<file path="src/rtl/mem_arbiter.sv">
// mem_arbiter: shares one word-addressed memory between the instruction-fetch
// port (read-only) and the data load/store port. At most one access is issued
// per cycle. Read data comes back from the memory one cycle after the grant,
// together with a one-cycle valid strobe for the requester that owns it.
module mem_arbiter #(
   parameter int DATA_WIDTH   = 16,
   parameter int ADDR_WIDTH   = 16,
   parameter int STARVE_LIMIT = 4
) (
   input  logic                  clk,
   input  logic                  rst_n,
   input  logic                  if_req,
   input  logic [ADDR_WIDTH-1:0] if_addr,
   output logic                  if_gnt,
   output logic                  if_rvalid,
   output logic [DATA_WIDTH-1:0] if_rdata,
   input  logic                  d_req,
   input  logic                  d_we,
   input  logic                  d_lock,
   input  logic [ADDR_WIDTH-1:0] d_addr,
   input  logic [DATA_WIDTH-1:0] d_wdata,
   output logic                  d_gnt,
   output logic                  d_rvalid,
   output logic [DATA_WIDTH-1:0] d_rdata,
   output logic [ADDR_WIDTH-1:0] mem_addr,
   output logic [DATA_WIDTH-1:0] mem_data,
   output logic                  mem_w,
   output logic                  mem_r,
   input  logic [DATA_WIDTH-1:0] mem_q
);

   localparam int CNT_W = 4;
   localparam logic [CNT_W-1:0] LIMIT = CNT_W'(STARVE_LIMIT);

   typedef enum logic [1:0] {
      OWN_NONE = 2'd0,
      OWN_IF   = 2'd1,
      OWN_D    = 2'd2
   } owner_t;

   owner_t                owner_p1;
   logic [CNT_W-1:0]      starve_cnt;
   logic                  starved;
   logic                  fetch_win;
   logic                  data_win;
   logic [ADDR_WIDTH-1:0] addr_last;
   logic [DATA_WIDTH-1:0] data_last;

   // Issue stage: pick the winner; requests are ignored while reset is held
   always_comb begin
      starved   = (starve_cnt == LIMIT);
      fetch_win = rst_n & if_req & (~d_req | (starved & ~d_lock));
      data_win  = rst_n & d_req & ~fetch_win;
      if (fetch_win) begin
         mem_addr = if_addr;
      end else if (data_win) begin
         mem_addr = d_addr;
      end else begin
         mem_addr = addr_last;
      end
      mem_data = data_win ? d_wdata : data_last;
   end

   assign if_gnt = fetch_win;
   assign d_gnt  = data_win;
   assign mem_w  = data_win & d_we;

   // Keep the last driven address/data on the memory bus while nobody is granted
   always_ff @(posedge clk) begin
      if (fetch_win | data_win) begin
         addr_last <= mem_addr;
      end
      if (data_win) begin
         data_last <= d_wdata;
      end
   end

   // Response stage: record who owns next cycle's read data and track fetch starvation
   always_ff @(posedge clk or negedge rst_n) begin
      if (!rst_n) begin
         owner_p1   <= OWN_NONE;
         starve_cnt <= '0;
      end else begin
         if (fetch_win) begin
            owner_p1 <= OWN_IF;
         end else if (data_win & ~d_we) begin
            owner_p1 <= OWN_D;
         end else begin
            owner_p1 <= OWN_NONE;
         end

         if (if_req & ~fetch_win) begin
            starve_cnt <= starved ? starve_cnt : starve_cnt + 1'b1;
         end else begin
            starve_cnt <= '0;
         end
      end
   end

   assign mem_r     = (owner_p1 != OWN_NONE);
   assign if_rvalid = (owner_p1 == OWN_IF);
   assign d_rvalid  = (owner_p1 == OWN_D);
   assign if_rdata  = mem_q;
   assign d_rdata   = mem_q;

endmodule

</file>
<file path="config.mk">
export PLATFORM = asap7
export DESIGN_NAME = mem_arbiter
export DESIGN_NICKNAME = d
export VERILOG_FILES = /design/src/rtl/mem_arbiter.sv
export SDC_FILE = /design/constraint.sdc
export NUM_CORES = 1
export LEC_CHECK = 0
export CAP_MARGIN = 10
export CORE_MARGIN = 1.2
export CORE_UTILIZATION = 35
export CORNER = WC
export CTS_BUF_LIST = BUFx8_ASAP7_75t_R
export CTS_CLUSTER_DIAMETER = 25
export CTS_CLUSTER_SIZE = 25
export DETAILED_ROUTE_END_ITERATION = 12
export DONT_BUFFER_PORTS = 1
export GPL_TIMING_DRIVEN = 1
export HOLD_SLACK_MARGIN = 5.0
export PLACE_DENSITY = 0.53
export SLEW_MARGIN = 20
export SYNTH_ARGS = -nofsm -noshare
export SYNTH_HDL_FRONTEND = slang
export SYNTH_SLANG_ARGS = --single-unit
</file>
<file path="constraint.sdc">
# times in ps, capacitances in fF
create_clock -name clk -period 1070 [get_ports clk]
set_clock_uncertainty 5 [all_clocks]
set_input_delay 267.5 -clock clk [delete_from_list [all_inputs] [get_ports clk]]
set_output_delay 267.5 -clock clk [all_outputs]
set_load 1 [all_outputs]
</file>
<file path="asap7_excerpts/config.mk">
# Excerpt of asap7/config.mk
# A value set with ?= is a default, which the design's own settings replace.
export DONT_USE_CELLS          = *x1p*_ASAP7* *xp*_ASAP7*
export DONT_USE_CELLS          += SDF* ICG*
export PLACE_DENSITY ?= 0.60
export MIN_ROUTING_LAYER       ?= M2
export MIN_CLK_ROUTING_LAYER   ?= M4
export MAX_ROUTING_LAYER       ?= M7
</file>
<file path="asap7_excerpts/tech.lef">
# Excerpt of asap7/lef/asap7_tech_1x_201209.lef
LAYER M1
  TYPE ROUTING ;
  DIRECTION VERTICAL ;
  PITCH 0.036 ;
  WIDTH 0.018 ;
END M1
LAYER M2
  TYPE ROUTING ;
  DIRECTION HORIZONTAL ;
  WIDTH 0.018 ;
  PITCH 0.045 0.036 ;
END M2
LAYER M3
  TYPE ROUTING ;
  DIRECTION VERTICAL ;
  PITCH 0.036 ;
  WIDTH 0.018 ;
END M3
LAYER M4
  TYPE ROUTING ;
  DIRECTION HORIZONTAL ;
  PITCH 0.048 ;
  WIDTH 0.024 ;
END M4
LAYER M5
  TYPE ROUTING ;
  DIRECTION VERTICAL ;
  PITCH 0.048 ;
  WIDTH 0.024 ;
END M5
LAYER M6
  TYPE ROUTING ;
  DIRECTION HORIZONTAL ;
  PITCH 0.064 ;
  WIDTH 0.032 ;
END M6
LAYER M7
  TYPE ROUTING ;
  DIRECTION VERTICAL ;
  PITCH 0.064 ;
  WIDTH 0.032 ;
  TYPE ROUTING ;
  DIRECTION VERTICAL ;
END M7
# Excerpt of asap7/lef/asap7sc7p5t_28_R_1x_220121a.lef
SITE asap7sc7p5t
  CLASS CORE ;
  SIZE 0.054 BY 0.270 ;
END asap7sc7p5t
</file>
<file path="asap7_excerpts/setRC.tcl">
# Excerpt of asap7/setRC.tcl
# kohm/um and fF/um, for estimates until the routed wires are extracted.
set_layer_rc -layer M2 -resistance 4.62311E-02 -capacitance 1.84542E-01
set_layer_rc -layer M3 -resistance 3.63251E-02 -capacitance 1.53955E-01
set_layer_rc -layer M4 -resistance 2.03083E-02 -capacitance 1.89434E-01
set_layer_rc -layer M5 -resistance 1.93005E-02 -capacitance 1.71593E-01
set_layer_rc -layer M6 -resistance 1.18619E-02 -capacitance 1.76146E-01
set_layer_rc -layer M7 -resistance 1.25311E-02 -capacitance 1.47030E-01
set_wire_rc -signal -resistance 3.23151E-02 -capacitance 1.73323E-01
set_wire_rc -clock -resistance 5.13971E-02 -capacitance 1.44549E-01
</file>
<file path="asap7_excerpts/cells.lib">
/* Excerpt of the cell library that the flow read, with its values unchanged. Cells: for some kinds
   of gate, the type with the most total area after synthesis. It also covers part of the worst
   setup path after synthesis. Delay tables are given for some arcs of that path. Where several
   tables fit an arc's edges, the slowest sets its delay; tables that set no delay on this path are
   left out. All files have the units and conditions of the first. Other cells, attributes and
   tables are omitted. */
/* asap7/lib/NLDM/asap7sc7p5t_AO_RVT_SS_nldm_211120.lib.gz */
library (asap7sc7p5t_AO_RVT_SS_nldm_211120) {
  delay_model : table_lookup;
  capacitive_load_unit (1,ff);
  leakage_power_unit : "1pW";
  time_unit : "1ps";
  voltage_unit : "1V";
  nom_temperature : 100;
  nom_voltage : 0.63;
  operating_conditions (PVT_0P63V_100C) {
    process : 1;
    temperature : 100;
    voltage : 0.63;
  }
  cell (AOI22x1_ASAP7_75t_R) {
    area : 0.1458;
    leakage_power () {
      value : 2312.98;
    }
    pin (Y) {
      direction : output;
      function : "(!A1 * !B1) + (!A1 * !B2) + (!A2 * !B1) + (!A2 * !B2)";
    }
    pin (A1) {
      direction : input;
      capacitance : 0.987656;
    }
    pin (A2) {
      direction : input;
      capacitance : 1.12209;
    }
    pin (B1) {
      direction : input;
      capacitance : 0.901128;
    }
    pin (B2) {
      direction : input;
      capacitance : 1.03835;
    }
  }
}
/* asap7/lib/NLDM/asap7sc7p5t_INVBUF_RVT_SS_nldm_220122.lib.gz */
library (asap7sc7p5t_INVBUF_RVT_SS_nldm_211120) {
  lu_table_template (delay_template_7x7_x1) {
    variable_1 : input_net_transition;
    variable_2 : total_output_net_capacitance;
  }
  cell (BUFx2_ASAP7_75t_R) {
    area : 0.0729;
    leakage_power () {
      value : 1885.9;
    }
    pin (Y) {
      direction : output;
      function : "A";
      timing () {
        related_pin : "A";
        timing_sense : positive_unate;
        timing_type : combinational;
        cell_rise (delay_template_7x7_x1) {
          index_1 ("5, 10, 20, 40, 80, 160, 320");
          index_2 ("1.44, 2.88, 5.76, 11.52, 23.04, 46.08, 92.16");
          values ( \
            "24.4071, 29.7048, 39.3654, 58.0474, 95.0163, 168.819, 316.285", \
            "26.3042, 31.6256, 41.1868, 59.9505, 96.839, 170.67, 318.201", \
            "29.897, 35.1704, 44.8399, 63.53, 100.531, 174.337, 321.807", \
            "36.702, 41.9959, 51.6744, 70.2806, 107.291, 181.112, 328.579", \
            "46.8935, 52.3365, 62.1418, 80.8792, 117.768, 191.583, 339.081", \
            "60.9308, 66.7068, 76.5867, 95.437, 132.318, 205.994, 353.48", \
            "79.8397, 86.3696, 96.8407, 115.442, 152.355, 226.391, 373.977" \
          );
        }
      }
    }
    pin (A) {
      direction : input;
      capacitance : 0.5065;
    }
  }
}
/* asap7/lib/NLDM/asap7sc7p5t_OA_RVT_SS_nldm_211120.lib.gz */
library (asap7sc7p5t_OA_RVT_SS_nldm_211120) {
  lu_table_template (delay_template_7x7_x1) {
    variable_1 : input_net_transition;
    variable_2 : total_output_net_capacitance;
  }
  cell (OA21x2_ASAP7_75t_R) {
    area : 0.10206;
    pin (Y) {
      direction : output;
      function : "(A1 * B) + (A2 * B)";
      timing () {
        related_pin : "B";
        timing_sense : positive_unate;
        timing_type : combinational;
        when : "(A1 * !A2)";
        cell_rise (delay_template_7x7_x1) {
          index_1 ("5, 10, 20, 40, 80, 160, 320");
          index_2 ("1.44, 2.88, 5.76, 11.52, 23.04, 46.08, 92.16");
          values ( \
            "31.3748, 37.1879, 47.3201, 66.2706, 103.404, 177.302, 324.842", \
            "32.7354, 38.5181, 48.6489, 67.6206, 104.745, 178.646, 326.18", \
            "35.238, 41.0318, 51.1656, 70.1338, 107.277, 181.18, 328.713", \
            "40.1875, 45.9779, 56.11, 75.0625, 112.223, 186.125, 333.661", \
            "48.4416, 54.4008, 64.7197, 83.7389, 120.904, 194.813, 342.381", \
            "60.4605, 66.692, 77.1917, 96.3661, 133.995, 207.638, 355.171", \
            "77.876, 84.6309, 95.6108, 115.022, 152.373, 226.569, 374.313" \
          );
        }
      }
    }
    pin (A1) {
      direction : input;
      capacitance : 0.513005;
    }
    pin (A2) {
      direction : input;
      capacitance : 0.542924;
    }
    pin (B) {
      direction : input;
      capacitance : 0.531608;
    }
  }
}
/* asap7/lib/NLDM/asap7sc7p5t_SEQ_RVT_SS_nldm_220123.lib */
library (asap7sc7p5t_SEQ_RVT_SS_nldm_220123) {
  cell (DFFHQNx1_ASAP7_75t_R) {
    area : 0.2916;
    leakage_power () {
      value : 3148.24;
    }
    pin (QN) {
      direction : output;
      function : "IQN";
    }
    pin (CLK) {
      direction : input;
      capacitance : 0.446638;
    }
    pin (D) {
      direction : input;
      capacitance : 0.524726;
    }
    ff (IQN,IQNN) {
      clocked_on : "CLK";
      next_state : "!D";
    }
  }
}
</file>
# After elaboration in Yosys (flattened, before gate mapping)
# Cells that the tools add are included.
[word_totals]
register_bits = 38
latchBits = 0
ram_bits = 0
rom_bits = 0
inputBits = 70
output_inout_bits = 70
n_memories = 0
[classes]
add_sub_neg = 1
n_mul = 0
n_div = 0
magnitude_cmp = 0
eq_ne = 4
shift = 0
mux = 7
bitwise = 14
n_reduce_logical = 1
[ops]
columns = ["op", "count"]
rows = [
  ["2-to-1 mux 16 bit", 3],
  ["AND 1 bit", 8],
  ["2-to-1 mux 4 bit", 2],
  ["adder 4 x 1 -> 4 bit (second input constant)", 1],
  ["== test 4 x 3 -> 1 bit (second input constant)", 1],
  ["2-to-1 mux 2 bit", 2],
  ["NOT 1 bit", 4],
  ["== test 2 x 1 -> 1 bit (second input constant)", 1],
  ["== test 2 bit (second input constant)", 1],
  ["!= test 2 bit (second input constant)", 1],
  ["OR 1 bit", 2],
  ["nonzero test 2 bit", 1],
]

# Longest topological paths before layout
[logic_depth]
word_depth = 9
ltp_mapped = 6
depth_no_buf = 4

# Least setup slack after synthesis
# OpenSTA, ideal clock, no wires.
[synth_path]
kind = "input to output"
startpoint = "input port rst_n"
endpoint = "output port mem_data[10]"
arrival_time_ps = 510.6
required_time_ps = 797.5
path_slack_ps = 286.8
stages = 6
n_path_buf = 3
path_cell_list = "BUFx3 -> NAND2x1 -> BUFx2 -> BUFx2 -> OR3x1 -> OA21x2"
[synth_via]
elab_chain_cells = 5
word_cells_on_any_way = 6
[synth_rtl]
columns = ["element", "line_no", "text"]
rows = [
  ["start: declaration", "11", "input logic rst_n,"],
  ["AND 1 bit (2 in a row)", "52", "fetch_win = rst_n & if_req & (~d_req | (starved & ~d_lock));"],
  ["NOT 1 bit", "53", "data_win = rst_n & d_req & ~fetch_win;"],
  ["AND 1 bit *", "53", ""],
  ["2-to-1 mux 16 bit *", "--", ""],
  ["end: declaration", "26", "output logic [DATA_WIDTH-1:0] mem_data,"],
]
# Every way passes the cells marked *; elsewhere a longest branch is shown, timed or not.

# Worst setup path in the final report
[layout_path]
startpoint = "input port d_lock"
endpoint = "output port mem_addr[3]"
[layout_via]
elab_chain_cells = 8
[layout_rtl]
columns = ["element", "line_no", "text"]
rows = [
  ["start: declaration", "19", "input logic d_lock,"],
  ["NOT 1 bit *", "52", ""],
  ["AND 1 bit *", "52", ""],
  ["OR 1 bit *", "52", ""],
  ["AND 1 bit *", "52", ""],
  ["NOT 1 bit", "53", ""],
  ["AND 1 bit", "53", ""],
  ["2-to-1 mux 16 bit", "56", "end else if (data_win) begin"],
  ["2-to-1 mux 16 bit *", "54", "if (fetch_win) begin"],
  ["end: declaration", "25", "output logic [ADDR_WIDTH-1:0] mem_addr,"],
]
# Marks and branches as above.

# The excerpt's cells in the synthesized netlist
[synth_cell_usage]
columns = ["cell", "count", "total_area_um2"]
rows = [
  ["DFFHQNx1", 32, 9.331],
  ["AOI22x1", 30, 4.374],
  ["BUFx2", 41, 2.989],
  ["OA21x2", 16, 1.633],
  ["other types (19)", 146, 13.530],
  ["all cells", 265, 31.857],
]

# Cell delays on the worst setup path before layout
# OpenSTA, ideal clock, no wires.
[synth_path_start]
kind = "input to output"
input_arrival_ps = 267.5
[synth_arcs]
columns = ["cell", "arc", "edge_in_out", "in_slew_ps", "output_load_fF", "cell_delay_ps"]
rows = [
  ["BUFx3", "A->Y", "fall->fall", 0.0, 5.30, 31.3],
  ["NAND2x1", "B->Y", "fall->rise", 25.0, 2.41, 30.6],
  ["BUFx2", "A->Y", "rise->rise", 44.7, 8.34, 61.2],
  ["BUFx2", "A->Y", "rise->rise", 64.6, 5.04, 55.7],
  ["OR3x1", "B->Y", "rise->rise", 42.4, 0.53, 30.3],
  ["OA21x2", "B->Y", "rise->rise", 13.9, 1.52, 34.1],
]
[synth_path_end]
arrival_time_ps = 510.7
required_time_ps = 797.5
path_slack_ps = 286.8

==> run summary <==
==================================================================================================
Result of the run ...................................................................    completed
Fraction of the yosys area taken by sequential cells ................................        0.364
Max Buffers Root-to-Sink ............................................................            2
Post-DR wirelength/cell .............................................................      2.22 um
Clock root cell ..................................................................... BUFx8_ASAP7_75t_R
Setup total negative slack ..........................................................         0 ps
Worst IR drop on VDD ................................................................     0.749 mV
Part of the power in registers ......................................................        0.470
Family with the most delay on the worst path ........................................ compound AO/OA/AOI/OAI gates
Count of nets left with antenna violations after detail routing .....................            0
Combinational cell fraction of total power ..........................................        0.209
Number of nets at the end of the flow ...............................................          299
Wire length on M3 ...................................................................       275 um
Maximum number of pins on one net before global-route repair ........................           49
Insertion delay of the later-clocked pin in the worst-skew pair .....................        68 ps
Part of the power in the clock network ..............................................        0.320
Number of CTS-inserted buffers ......................................................            5
Static leakage ......................................................................       310 nW
Worst path max stage delay ..........................................................       104 ps
Post-synthesis cell area ............................................................     31.9 um2
CP Data Required Time ...............................................................       798 ps
Endpoint of the lowest-slack register-to-register path .............................. addr_last[4]
Register bit count reported by yosys ................................................           38
CTS tree ............................................................................        built
Pre-Repair DR Iteration Count .......................................................            3
Worst reg2reg setup slack ...........................................................       567 ps
Arrival time at the worst endpoint ..................................................       584 ps
Number of hold buffers added after cts ..............................................            0
Number of setup violations in the final report ......................................            0
CP endpoint kind .................................................................... primary output
Uppermost layer routed ..............................................................           M5
Hold Violations, Final ..............................................................            0
Number of placed instances with taps included .......................................          290
Ratio of cells with drive above 1 in the final layout ...............................        0.148
Worst-path cell chain ............................................................... OR5x1 -> AO211x2 -> BUFx2 -> AOI22x1
Final Slew Violations ...............................................................            0
Site Rows ...........................................................................           34
Ratio of total power to cell area ...................................................  2600 mW/mm2
Mean number of vias per cell ........................................................         6.92
Post-detail-place hpwl ..............................................................       492 um
Max_slew headroom ...................................................................        0.313
Buffering stage count on the worst path with inverters included .....................            1
Total Die Area ......................................................................      143 um2
Proportion of register bits with asynchronous set or reset after synthesis ..........        0.158
Period utilisation layout ...........................................................        0.801
Overall track demand over capacity in global routing ................................       0.0552
Startpoint-to-endpoint class of the critical path ................................... input pin to primary output
Vias ................................................................................         2063
Source of the worst register-to-register timing path ................................ starve_cnt[1]
Sort of element at the start of the critical path ...................................    input pin
Switching power .....................................................................    0.0217 mW
Max-cap violations ..................................................................            0
Terminating pin of the worst hold path .............................................. addr_last[5]
Total wirelength of the detailed-routed design ......................................       663 um
Post-cts sizing count ...............................................................            0
Initial DRC Count ...................................................................           45
Clock sink count ....................................................................           38
Global-route wire length before repair ..............................................       983 um
Total M4 wirelength after detailed routing ..........................................        73 um
Total of buffers placed on input and output ports ...................................            0
Peak fanout along the critical path .................................................           26
CTS HTree Levels ....................................................................            2
Hold Crit Depth .....................................................................            2
Cells on worst reg2reg path .........................................................            5
Switching part of the total power ...................................................        0.266
Startpoint of the most critical hold path ........................................... addr_last[5]
Width of the chip ...................................................................      11.9 um
Clock transition time at the flip-flop clock pins of the worst setup and hold paths .        24 ps
Die Span Y ..........................................................................      11.9 um
Slowest stage cell, crit path ....................................................... AO211x2_ASAP7_75t_R
Slew at the pin with the worst max-slew slack .......................................       220 ps
Congestion Overflow GR ..............................................................            0
Most used flip-flop cell after synthesis ............................................ DFFHQNx1_ASAP7_75t_R
Cell-internal power .................................................................    0.0597 mW
Core area ...........................................................................     86.8 um2
Starting utilization of the core area ...............................................        0.367
Number of instances in the synthesized netlist ......................................          265
Area overhead of the layout relative to synthesis ...................................       -1.42%
Routability congestion estimate from global placement ...............................        0.527
Non-filler cells, final .............................................................          298
Number of post-CTS setup repair buffers .............................................            0
Via count of the first global-routing pass ..........................................         1938
Synth unique cells ..................................................................           23
F_max ...............................................................................     1170 MHz
Yosys synthesis warning count .......................................................            1
Avg Cell Area, Syn ..................................................................    0.120 um2
RSZ-0062 raised after global routing ................................................        false
N_diodes ............................................................................            0
Worst Hold Class .................................................................... flop to flop
# DRC ...............................................................................            0
M2 Wirelength .......................................................................       233 um
Num ports ...........................................................................          140
Fin crit period .....................................................................       857 ps
==================================================================================================
-- metrics by stage --
step	cell area (um2)	hold slack, ps	util	power, mW	worst slack (ps)
floorplan	32.1	94.1	-	0.0579	287
CTS	31.4	98.0	0.362	0.0828	206
global placement	30.3	96.8	0.349	0.0566	212
global route	31.4	101	0.362	0.0850	198
finish	31.4	96.9	0.362	0.0817	213
detailed placement	30.3	96.9	0.349	0.0567	206
-- worst max path at each step --
| stage | slack [ps] | endpoint | depth (start not counted) | from |
|---|---|---|---|---|
| after floorplan | 287 | mem_data[10] | 6 | rst_n |
| after global placement | 212 | mem_addr[1] | 4 | d_lock |
| after detailed placement | 206 | mem_addr[3] | 4 | d_lock |
| after CTS | 206 | mem_addr[3] | 4 | d_lock |
| after global routing | 198 | mem_addr[3] | 4 | d_lock |
| final | 213 | mem_addr[3] | 4 | d_lock |
-- cell families (layout without fill, tap and decap cells) --
family,count (synthesis),in the layout,synth area share
buffers and inverters,92,52,0.185
AO/OA/AOI/OAI,66,66,0.250
AND/OR/NAND/NOR,66,66,0.189
flip-flops,38,38,0.364
XOR/XNOR,2,2,0.0101
other,1,6,0.00137
-- power groups by stage --
stage	Combinational, mW	Clock [mW]	Sequential (mW)
6_report	0.0171	0.0262	0.0384
3_5_place_dp	0.0173	0	0.0394
3_3_place_gp	0.0173	0	0.0393
5_1_grt	0.0183	0.0281	0.0386
4_1_cts	0.0174	0.0269	0.0385
2_1_floorplan	0.0187	0	0.0392
-- per-layer routing --
metal,vias up,global-route usage
M1,770,-
M2,1049,0.110
M3,144,0.0997
M4,100,0.0280
M5,0,0.0358
M6,0,0
M7,-,0
-- layout by cell type (no fill, tap or decap), drive strengths merged --
cell,netlist,final
AOI22,30,30
OR5,1,1
BUF,51,9
XNOR2,1,1
INV,41,43
NOR2,17,17
DFFHQN,32,32
AO32,2,2
OR2,1,1
TIEHI,1,6
AO211,1,1
AO21,17,17
NAND2,4,4
AND3,18,18
DFFASRHQN,6,6
AND5,1,1
XOR2,1,1
AND2,4,4
AND4,2,2
OA21,16,16
OR3,18,18
-- registers in the layout (all words and copies together) (netlist names) --
signal and flops:
owner_p1 2, addr_last 16, data_last 16, starve_cnt 4
-- tightest hold or removal path: stages, from the launching register on --
cell and delay [ps]:
DFFHQNx1_ASAP7_75t_R 72, AO21x1_ASAP7_75t_R 34, AOI22x1_ASAP7_75t_R 16
-- synth_stat cells (4+ instances only) --
cell type / instances / area [um2]
AND2x2_ASAP7_75t_R: 4 / 0.350
INVx1_ASAP7_75t_R: 41 / 1.79
AND3x1_ASAP7_75t_R: 18 / 1.57
DFFHQNx1_ASAP7_75t_R: 32 / 9.33
AOI22x1_ASAP7_75t_R: 30 / 4.37
NAND2x1_ASAP7_75t_R: 4 / 0.350
BUFx6f_ASAP7_75t_R: 4 / 0.583
NOR2x1_ASAP7_75t_R: 17 / 1.49
DFFASRHQNx1_ASAP7_75t_R: 6 / 2.27
OR3x1_ASAP7_75t_R: 18 / 1.57
BUFx3_ASAP7_75t_R: 6 / 0.525
BUFx2_ASAP7_75t_R: 41 / 2.99
AO21x1_ASAP7_75t_R: 17 / 1.49
OA21x2_ASAP7_75t_R: 16 / 1.63
-- final cells by class --
type	instances	area (um2)
tie cells	6	0.262
repair buffers	3	0.306
fillers	446	55.3
clock buffers	6	1.05
flip-flops and latches	38	11.6
well taps	68	1.98
clock inverters	2	0.0875
multi-input cells	134	14.3
inverters	41	1.79
Note: power is estimated with default switching activity, not from simulation.
